$ cat src/rtl/seg_scan_scheduler.sv
`default_nettype none
//------------------------------------------------------------------------------
// Module      : seg_scan_scheduler
// Description : Time-multiplexed scan controller for an 8-digit common-anode
//               seven-segment display. Latches segment codes and config once
//               per frame, walks the digit selects with 16-step PWM brightness
//               and an all-off blank gap between digits.
// Options     : define SEG_SCAN_LZ_BLANK_EN to blank leading "0" digits.
// Revision    : 1.0 - initial release
//------------------------------------------------------------------------------
module seg_scan_scheduler #(
  parameter int unsigned TICK_DIV     = 1024,
  parameter int unsigned BLANK_CYCLES = 16,
  parameter logic [7:0]  ZERO_CODE    = 8'hC0
) (
  input  logic        udp_rx_clk,
  input  logic        reset,
  input  logic        enable,
  input  logic        cfg_we,
  input  logic [2:0]  cfg_digits_m1,
  input  logic [3:0]  cfg_bright,
  input  logic [63:0] seg_data,
  output logic [7:0]  tub,
  output logic [7:0]  dled,
  output logic        frame_done,
  output logic        busy
);

  localparam int unsigned     c_PW         = (TICK_DIV > 1) ? $clog2(TICK_DIV) : 1;
  localparam int unsigned     c_GW         = (BLANK_CYCLES > 1) ? $clog2(BLANK_CYCLES) : 1;
  localparam logic [c_PW-1:0] c_PRESC_LAST = c_PW'(TICK_DIV - 1);
  localparam logic [c_GW-1:0] c_GAP_LAST   = c_GW'(BLANK_CYCLES - 1);
  localparam logic [7:0]      c_OFF        = 8'hFF;

`ifdef SEG_SCAN_LZ_BLANK_EN
  localparam bit c_LZ_EN = 1'b1;
`else
  localparam bit c_LZ_EN = 1'b0;
`endif

  typedef enum logic [2:0] {
    S_IDLE = 3'd0,
    S_LOAD = 3'd1,
    S_ON   = 3'd2,
    S_OFF  = 3'd3,
    S_GAP  = 3'd4
  } state_t;

  state_t          r_state;
  logic [2:0]      r_slot;
  logic [c_PW-1:0] r_presc;
  logic [3:0]      r_duty;
  logic [c_GW-1:0] r_gap;
  logic [2:0]      r_pend_dm1;
  logic [3:0]      r_pend_bright;
  logic [2:0]      r_act_dm1;
  logic [3:0]      r_act_bright;
  logic [63:0]     r_codes;
  logic [7:0]      r_blank;
  logic [7:0]      r_tub;
  logic [7:0]      r_dled;
  logic            r_frame_done;
  logic            r_busy;

  logic            w_tick;
  logic [2:0]      w_next_slot;
  logic [7:0]      w_lz_blank;
  logic            w_lz_run;

  // Slot s shows digit 7-s; ~slot equals 7-slot for a 3-bit slot index.
  function automatic logic [7:0] f_code(input logic [63:0] codes, input logic [2:0] slot);
    return codes[{~slot, 3'b000} +: 8];
  endfunction

  function automatic logic [7:0] f_tub(input logic [63:0] codes, input logic [7:0] blank,
                                       input logic [2:0] slot);
    return blank[slot] ? c_OFF : f_code(codes, slot);
  endfunction

  function automatic logic [7:0] f_dled(input logic [7:0] blank, input logic [2:0] slot);
    return blank[slot] ? c_OFF : ~(8'h01 << slot);
  endfunction

  assign w_tick      = (r_presc == c_PRESC_LAST);
  assign w_next_slot = r_slot + 3'd1;

  // Leading-zero mask for the frame about to be loaded; the last active slot is never blanked.
  always_comb begin
    w_lz_blank = '0;
    w_lz_run   = c_LZ_EN;
    for (int s = 0; s < 7; s++) begin
      if (w_lz_run && (3'(s) < r_pend_dm1) && (f_code(seg_data, 3'(s)) == ZERO_CODE))
        w_lz_blank[s] = 1'b1;
      else
        w_lz_run = 1'b0;
    end
  end

  // Pending config register, written any cycle; consumed only at LOAD.
  always_ff @(posedge udp_rx_clk or posedge reset) begin
    if (reset) begin
      r_pend_dm1    <= 3'd7;
      r_pend_bright <= 4'd15;
    end else if (cfg_we) begin
      r_pend_dm1    <= cfg_digits_m1;
      r_pend_bright <= cfg_bright;
    end
  end

  // Scan FSM with registered outputs set on the edge entering each state.
  always_ff @(posedge udp_rx_clk or posedge reset) begin
    if (reset) begin
      r_state      <= S_IDLE;
      r_slot       <= 3'd0;
      r_presc      <= '0;
      r_duty       <= 4'd0;
      r_gap        <= '0;
      r_act_dm1    <= 3'd7;
      r_act_bright <= 4'd15;
      r_codes      <= {8{c_OFF}};
      r_blank      <= 8'h00;
      r_tub        <= c_OFF;
      r_dled       <= c_OFF;
      r_frame_done <= 1'b0;
      r_busy       <= 1'b0;
    end else begin
      r_frame_done <= 1'b0;
      if (!enable) begin
        r_state <= S_IDLE;
        r_tub   <= c_OFF;
        r_dled  <= c_OFF;
        r_busy  <= 1'b0;
      end else begin
        case (r_state)
          S_IDLE: begin
            r_state <= S_LOAD;
            r_busy  <= 1'b1;
            r_tub   <= c_OFF;
            r_dled  <= c_OFF;
          end

          S_LOAD: begin
            r_act_dm1    <= r_pend_dm1;
            r_act_bright <= r_pend_bright;
            r_codes      <= seg_data;
            r_blank      <= w_lz_blank;
            r_slot       <= 3'd0;
            r_presc      <= '0;
            r_duty       <= 4'd0;
            if (r_pend_bright == 4'd0) begin
              r_state <= S_OFF;
              r_tub   <= c_OFF;
              r_dled  <= c_OFF;
            end else begin
              r_state <= S_ON;
              r_tub   <= f_tub(seg_data, w_lz_blank, 3'd0);
              r_dled  <= f_dled(w_lz_blank, 3'd0);
            end
          end

          S_ON: begin
            r_presc <= w_tick ? '0 : r_presc + c_PW'(1);
            if (w_tick) begin
              r_duty <= r_duty + 4'd1;
              if (r_duty == r_act_bright - 4'd1) begin
                r_state <= S_OFF;
                r_tub   <= c_OFF;
                r_dled  <= c_OFF;
              end
            end
          end

          S_OFF: begin
            r_presc <= w_tick ? '0 : r_presc + c_PW'(1);
            if (w_tick) begin
              r_duty <= r_duty + 4'd1;
              if (r_duty == 4'd15) begin
                r_state <= S_GAP;
                r_gap   <= '0;
              end
            end
          end

          S_GAP: begin
            r_gap <= r_gap + c_GW'(1);
            if (r_gap == c_GAP_LAST) begin
              if (r_slot == r_act_dm1) begin
                r_frame_done <= 1'b1;
                r_state      <= S_LOAD;
                r_tub        <= c_OFF;
                r_dled       <= c_OFF;
              end else begin
                r_slot  <= w_next_slot;
                r_presc <= '0;
                r_duty  <= 4'd0;
                if (r_act_bright == 4'd0) begin
                  r_state <= S_OFF;
                  r_tub   <= c_OFF;
                  r_dled  <= c_OFF;
                end else begin
                  r_state <= S_ON;
                  r_tub   <= f_tub(r_codes, r_blank, w_next_slot);
                  r_dled  <= f_dled(r_blank, w_next_slot);
                end
              end
            end
          end

          default: begin
            r_state <= S_IDLE;
            r_tub   <= c_OFF;
            r_dled  <= c_OFF;
            r_busy  <= 1'b0;
          end
        endcase
      end
    end
  end

  assign tub        = r_tub;
  assign dled       = r_dled;
  assign frame_done = r_frame_done;
  assign busy       = r_busy;

endmodule
`default_nettype wire

$ cat config.mk
export PLATFORM = ihp-sg13g2
export DESIGN_NAME = seg_scan_scheduler
export DESIGN_NICKNAME = d
export VERILOG_FILES = /design/src/rtl/seg_scan_scheduler.sv
export SDC_FILE = /design/constraint.sdc
export NUM_CORES = 1
export LEC_CHECK = 0
export CAP_MARGIN = 5
export CORE_ASPECT_RATIO = 0.5
export CORE_UTILIZATION = 62
export DETAILED_ROUTE_END_ITERATION = 6
export DONT_BUFFER_PORTS = 1
export PLACE_DENSITY = 0.89
export REMOVE_ABC_BUFFERS = 1
export SYNTH_ARGS = -nofsm -noshare
export SYNTH_HDL_FRONTEND = slang
export SYNTH_SLANG_ARGS = --single-unit
$ cat constraint.sdc
create_clock -name udp_rx_clk -period 4.1 [get_ports udp_rx_clk]
set_input_delay 1.025 -clock udp_rx_clk [delete_from_list [all_inputs] [get_ports udp_rx_clk]]
set_output_delay 1.025 -clock udp_rx_clk [all_outputs]
set_load 0.05 [all_outputs]
# Word-level counts from Yosys, hierarchy flattened
# Memory sizes are Yosys's and may differ from the RTL's.
# Index checks and enable logic that the tools add are counted.
[op_classes]
n_reduce_logical = 15
n_eq_ne = 21
n_shift = 2
addsub = 5
n_lt_le_gt_ge = 1
mux = 47
bitwise = 2
[op_table]
columns = ["operator", "count"]
rows = [
  ["two-way mux 8 bit", 13],
  ["case mux 8 bit (4 select lines)", 2],
  ["indexed part select 64 x 7 -> 8 bit", 1],
  ["two-way mux 10 bit", 3],
  ["case mux 10 bit (3 select lines)", 1],
  ["two-way mux 3 bit", 8],
  ["two-way mux 4 bit", 5],
  ["AND reduction 4 bit", 4],
  ["inequality test 3 bit, second input constant", 5],
  ["case mux 3 bit (5 select lines)", 1],
  ["inequality test 2 bit, second input constant", 6],
  ["case mux 4 bit (3 select lines)", 1],
  ["adder 10 x 1 -> 10 bit, second input constant", 1],
  ["== test 10 bit, second input constant", 1],
  ["AND reduction 5 bit", 2],
  ["two-way mux 1 bit", 9],
  ["adder 4 x 1 -> 4 bit, second input constant", 2],
  ["== test 4 bit, second input constant", 2],
  ["zero test 4 bit", 2],
  ["NOT 8 bit", 1],
  ["case mux 4 bit (2 select lines)", 1],
  ["left shift 1 x 3 -> 8 bit, first input constant", 1],
  ["== test 3 x 2 -> 1 bit, second input constant", 2],
  ["case mux 3 bit (2 select lines)", 1],
  ["17 further kinds", 18],
]
[word_totals]
romBits = 8
regBits = 120
mem_count = 1
output_inout_bits = 18
word_cells = 108
[mem_list]
columns = ["memory", "words", "word_bits", "rd", "rd_clocked_by_memory_dff", "wr", "line_no", "rtl"]
rows = [
  ["(no name shown)", 8, 1, 1, 0, 0, "81", "return blank[slot] ? c_OFF : ~(8'h01 << slot);"],
]

# Depth between registers and ports, before layout
# Gate-level depths: netlist of the first run.
[depth]
word_depth = 9
mapped_depth = 10
ltp_nobuf = 6

# Worst setup path before layout of the first run
# OpenSTA, ideal clock, no wires.
[synth_path]
kind = "input -> register"
startpoint = "input port enable"
endpoint = "register r_slot[0]"
n_path_buf = 3
arrival_ns = 1.795
path_slack_ns = 2.179
path_stages = 7
path_cell_list = "buf_1 > nand4_1 > nor2b_1 > buf_2 > buf_4 > o21ai_1 > o21ai_1"
[synth_between]
elab_chain_cells = 1
[synth_lines]
columns = ["item", "line_no", "rtl"]
rows = [
  ["from (decl)", "18", "input logic enable,"],
  ["AND reduction 4 bit (no line)", "-", ""],
  ["to (signal assigned)", "193", "r_slot <= w_next_slot;"],
  ["to (decl)", "50", "logic [2:0] r_slot;"],
]
# Every way passes these cells.
# A chain may end at the register's enable or synchronous reset.

==> impl_metrics.json, run 1 <==
{
  "dpl_cell_area_mm2": 0.0108,
  "ctsResizeCount": 0,
  "reg2regPathDepth": 8,
  "drive_above_1_share": 0.0803,
  "place_congestion": 0.516,
  "sw_frac_of_total": 0.238,
  "grt_pass1_wl_um": 34400,
  "cellLeakagePower_uw": 0.390,
  "arrival_ps": 2070,
  "route.detailed.drc": 0,
  "clockBufferDepth": 3,
  "die_w_um": 221,
  "diodes": 0,
  "cts_tree": "done",
  "setup_viol_count_final": 0,
  "syn-instance-count": 622,
  "synth.most_common_cell": "dfrbpq_1",
  "yosysTopAreaCell": "dfrbpq_1",
  "antenna_left": 0,
  "r2r_end": "r_slot[1]",
  "ys_ff_latch": 120,
  "hold_path.class": "register to register",
  "synth.area.top_cells": "dfrbpq_1, o21ai_1, nand2_1",
  "numCtsBuffers": 49,
  "endpoint_kind": "asynchronous set/reset pin",
  "post-route-period-util": 0.461,
  "start_util": 0.639,
  "synthTopCellsByCount": "dfrbpq_1, o21ai_1, nand2_1, buf_1, a21oi_1",
  "crit_top_cell": "buf_1",
  "postCtsHoldBufs": 0,
  "fillers": 646,
  "relSlewSlack": 0.856,
  "setup-tns-final_ps": 0,
  "pwr-share-clk": 0.343,
  "row_count": 24,
  "total_power_uw": 4730,
  "violations": "max-fanout violations",
  "grt_max_degree": 17,
  "postCtsSetupBuffers": 0,
  "port_buffers": 0,
  "ctsHtreeMaxLevel": 5,
  "fin_nets": 766,
  "drt-initial-drc-count": 485,
  "tapCellCount": 0,
  "cap_violations": 0,
  "switchingPower_uw": 1130,
  "max_freq_mhz": 529,
  "clock_skew_ps": 9.13,
  "die_y_um": 128,
  "cp_cell_sequence": "inv_1 -> buf_1 -> buf_1 -> buf_1 -> buf_1",
  "combPwrFrac": 0.168,
  "root_buffer": "buf_8",
  "synth_cell_types": 33,
  "fin_area_mm2": 0.0124,
  "dp_hpwl_um": 14900,
  "startpoint_type": "input pin",
  "rsz0062_at_grt": "no",
  "powerDensity_mw_per_mm2": 383,
  "antenna_found_initial": 0,
  "slowest_stage": "buf_1",
  "synth_flop_cell": "dfrbpq_1",
  "path_class": "input pin to asynchronous set/reset pin",
  "yosys_warnings": 1,
  "syn_area_per_cell_um2": 17.3,
  "hold_end": "r_codes[18]",
  "drv_slew": 0,
  "core_mm2": 0.0169,
  "cts_sinks": 120,
  "hold_viol": 0,
  "critPathMaxFanout": 8,
  "tightest_slew_ps": 361,
  "grtUsageTotal": 0.107,
  "outcome": "finished with violations",
  "die-area_mm2": 0.0284,
  "routed_wl_um": 22400,
  "whs_path_depth": 2,
  "reg2reg_from": "r_state[0]",
  "clkLatencyLatePin_ps": 370,
  "ios": 93,
  "synth_sequential_area_ratio": 0.546,
  "pre_cts_ws_ps": 1910,
  "vias": 4989,
  "wl_per_cell_um": 32.1,
  "overflow": 0,
  "drtPass1Iterations": 5,
  "drv_fanout": 1,
  "viasPerCell": 7.16,
  "critPathMaxStageDelay_ps": 250,
  "worstPathRequired_ps": 4280,
  "path_clk_slew_ps": 20,
  "power_frac_seq": 0.489,
  "p_int_uw": 3610,
  "reg2reg_slack_ps": 2210,
  "worstHoldStart": "r_codes[18]",
  "grt_pass1_vias": 4934,
  "syn2layout_area_growth_pct": 14.7,
  "min_period_ps": 1890,
  "post-route-worst-setup-slack_ps": 2210,
  "ir_worst_vdd_uv": 5800,
  "yosys.area.top_type_share": 0.546,
  "syn-cell-area_mm2": 0.0108
}
## worst max path at each step
stage / start / end / slack [ps] / depth (start not counted)
after floorplan: reset / busy / 810 / 1
after global placement: reset / r_codes[7] / 1960 / 5
after detailed placement: reset / r_codes[7] / 1910 / 5
after CTS: reset / r_codes[0] / 2220 / 5
after global routing: r_presc[2] / tub[3] / 2100 / 7
final: reset / r_codes[0] / 2210 / 5
## cell type report
class / instances / area, µm² / area share
clock buffers: 49 / 1500 / 0.122
clock inverters: 8 / 43.5 / 0.00352
inverters: 24 / 132 / 0.0107
multi-input cells: 429 / 4310 / 0.349
flip-flops and latches: 120 / 5880 / 0.476
repair buffers: 67 / 486 / 0.0394
## worst max-delay path: cells and delay by family
family                 cells  cell delay, ps
buffers and inverters      5            1050
## state kept, by name, summed over array words and instances, names as in the netlist, 4 cells and up
signal,count
dled,8
r_act_bright,4
r_codes,64
r_duty,4
r_gap,4
r_pend_bright,4
r_presc,10
tub,8
## routing by layer
metal   GRT usage  up-vias  routed length, µm  part of all wire
Metal1          -     2378                  -                 -
Metal2      0.284     2286              11400              0.51
Metal3      0.147      320               8760              0.39
Metal4     0.0160        5               2240              0.10
Metal5          0        -                 13           0.00058
## placed cells by master, fill, tap and decap left out, drive strengths merged, types with 8 or more instances in the layout
cell    count
and2       11
a21oi      33
dfrbpq    120
nand3      19
nor2       29
nor2b      20
o21ai     108
buf       116
a22oi      12
inv        32
mux4        8
nand2      99
nand2b     18
nand4      13
mux2       26
## cells by family (layout without fill, tap and decap cells)
logic type | Yosys count | count (layout) | synth area share
DFF | 120 | 120 | 0.546
buffers and inverters | 73 | 148 | 0.0538
and+or+nand+nor | 234 | 234 | 0.187
xor gates and xnor gates | 5 | 5 | 0.00674
muxes | 34 | 34 | 0.0723
AOI/OAI and AO/OA | 156 | 156 | 0.134
## power by group through the flow
stage	Sequential (µW)	Combinational, µW	Clock [µW]
global route	2340	872	1690
finish	2320	793	1620
detailed placement	2310	755	0
CTS	2310	787	1630
floorplan	2270	608	0
global placement	2300	712	0
## through the flow
step	std cells	hold WS, ps	util
2_1_floorplan	573	260	-
6_report	697	283	0.733
5_1_grt	697	296	0.733
3_3_place_gp	640	272	0.641
4_1_cts	697	284	0.733
3_5_place_dp	640	277	0.641
(Power assumes the default switching activity.)
==> run 2: changes to the inputs <==
CORE_UTILIZATION = 56   (was 62)
PLACE_DENSITY = 0.85   (was 0.89)
clock period = 1.72 ns   (was 4.1 ns; I/O delays follow)
==> run 2 against run 1 <==
The run still ends with max-fanout violations unresolved. Final area rose by 1.4%. Combinational power rose by 140%. Largest power group unchanged. Total power rose by 140%. Flip-flop and latch count did not move. Core utilization fell by 5.5 points. Count of clock-buffer cells in the layout did not move.
==> impl_metrics.json, run 2 (same netlist as run 1, synthesis figures left out) <==
{
  "reg2reg_from": "r_presc[2]",
  "critPathMaxFanout": 8,
  "clock_skew_ps": 7.11,
  "ctsHtreeMaxLevel": 5,
  "diodes": 0,
  "cts_tree": "done",
  "row_count": 25,
  "vias": 4907,
  "top_register": "r_codes",
  "cellLeakagePower_uw": 0.475,
  "clkLatencyLatePin_ps": 370,
  "rsz0062_at_grt": "no",
  "clockBufferDepth": 3,
  "cap_violations": 0,
  "overflow": 0,
  "worstPathRequired_ps": 1960,
  "hold_viol": 0,
  "hold_end": "r_pend_bright[2]",
  "grt_pass1_wl_um": 32900,
  "cts_sinks": 120,
  "violations": "max-fanout violations",
  "reg2reg_slack_ps": 140,
  "place_congestion": 0.515,
  "worstHoldStart": "cfg_we",
  "reg2regPathDepth": 7,
  "post-route-period-util": 0.916,
  "layout_common_cells": "dfrbpq_1, o21ai_1, nand2_1",
  "antenna_left": 0,
  "routed_wl_um": 20900,
  "cp_cell_sequence": "nand4_1 -> nor4_2 -> nand2_2 -> nor4_2 -> nand2b_1 -> buf_2 -> mux2_1",
  "ir_worst_vdd_uv": 11800,
  "drv_slew": 0,
  "root_buffer": "buf_8",
  "final_cells": 714,
  "path_class": "register to register",
  "dp.cells": 657,
  "tapCellCount": 0,
  "hold_path.class": "input pin to register",
  "syn2layout_area_growth_pct": 16.3,
  "largest_reg_flops": 64,
  "grt_pass1_vias": 4805,
  "ios": 93,
  "viasPerCell": 6.87,
  "grt_max_degree": 17,
  "powerDensity_mw_per_mm2": 898,
  "fin_nets": 783,
  "setup_viol_count_final": 0,
  "ctsResizeCount": 0,
  "crit_top_cell": "nor4_2",
  "path_clk_slew_ps": 20,
  "postCtsSetupBuffers": 0,
  "fillers": 796,
  "drv_fanout": 1,
  "endpoint_kind": "register",
  "outcome": "finished with violations",
  "relSlewSlack": 0.872,
  "reg.largest.list": "r_codes (64), r_presc (10)",
  "layout_commonest_cell": "dfrbpq_1",
  "path_buf_inv": 1,
  "die-area_mm2": 0.0307,
  "dp_hpwl_um": 14500,
  "postCtsHoldBufs": 0,
  "start_util": 0.583,
  "critPathMaxStageDelay_ps": 220,
  "min_period_ps": 1580,
  "r2r_end": "tub[3]",
  "drtPass1Iterations": 4,
  "antenna_found_initial": 0,
  "critical-path-top-delay-family": "simple AND/OR/NAND/NOR gates",
  "whs_path_depth": 1,
  "arrival_ps": 1820,
  "drive_above_1_share": 0.0924,
  "slowest_stage": "dfrbpq_1",
  "max_freq_mhz": 634,
  "port_buffers": 0,
  "core_mm2": 0.0185,
  "startpoint_type": "register",
  "drt-initial-drc-count": 339,
  "tightest_slew_ps": 320,
  "finalHoldWorstSlack_ps": 141,
  "wl_per_cell_um": 29.3,
  "die_y_um": 133,
  "numCtsBuffers": 49,
  "grtUsageTotal": 0.0917,
  "route.detailed.drc": 0,
  "die_w_um": 231
}
## run 2: worst max-delay path by stage
| stage | start | endpoint | slack, ps | depth (start not counted) |
|---|---|---|---|---|
| finish | r_presc[2] | tub[3] | 140 | 7 |
| global route | r_presc[2] | tub[3] | 30 | 7 |
| CTS | r_presc[2] | tub[3] | 140 | 7 |
| detailed placement | r_presc[2] | tub[3] | 190 | 7 |
| global placement | r_presc[2] | tub[3] | 220 | 7 |
| floorplan | r_state[2] | r_codes[0] | -1120 | 4 |
## run 2: metal layers
layer	wire length, µm	track usage
Metal5	29	0
Metal4	1260	0.00249
Metal3	8350	0.127
Metal2	11300	0.254
## run 2: cell type report
cell class	count	area [µm²]	share of cell area
Clock buffer	49	1500	0.120
Clock inverter	8	43.5	0.00348
Inverter	24	132	0.0106
Multi-Input combinational cell	429	4310	0.344
Sequential cell	120	5880	0.469
Timing Repair Buffer	84	659	0.0526
## run 2: power breakdown
group | switching [µW] | internal [µW]
Sequential | 419 | 5080
Clock | 1110 | 2760
Combinational | 1090 | 788
## run 2: stage by stage
| stage | TNS [ps] | setup WS, ps | utilization | instance area [µm²] | power, µW |
|---|---|---|---|---|---|
| 2_1_floorplan | -198980 | -1120 | - | 10300 | 6860 |
| 3_3_place_gp | 0 | 222 | 0.595 | 11000 | 7230 |
| 3_5_place_dp | 0 | 188 | 0.595 | 11000 | 7340 |
| 4_1_cts | 0 | 139 | 0.679 | 12500 | 11300 |
| 5_1_grt | 0 | 26.6 | 0.679 | 12500 | 11700 |
| 6_report | 0 | 144 | 0.679 | 12500 | 11300 |
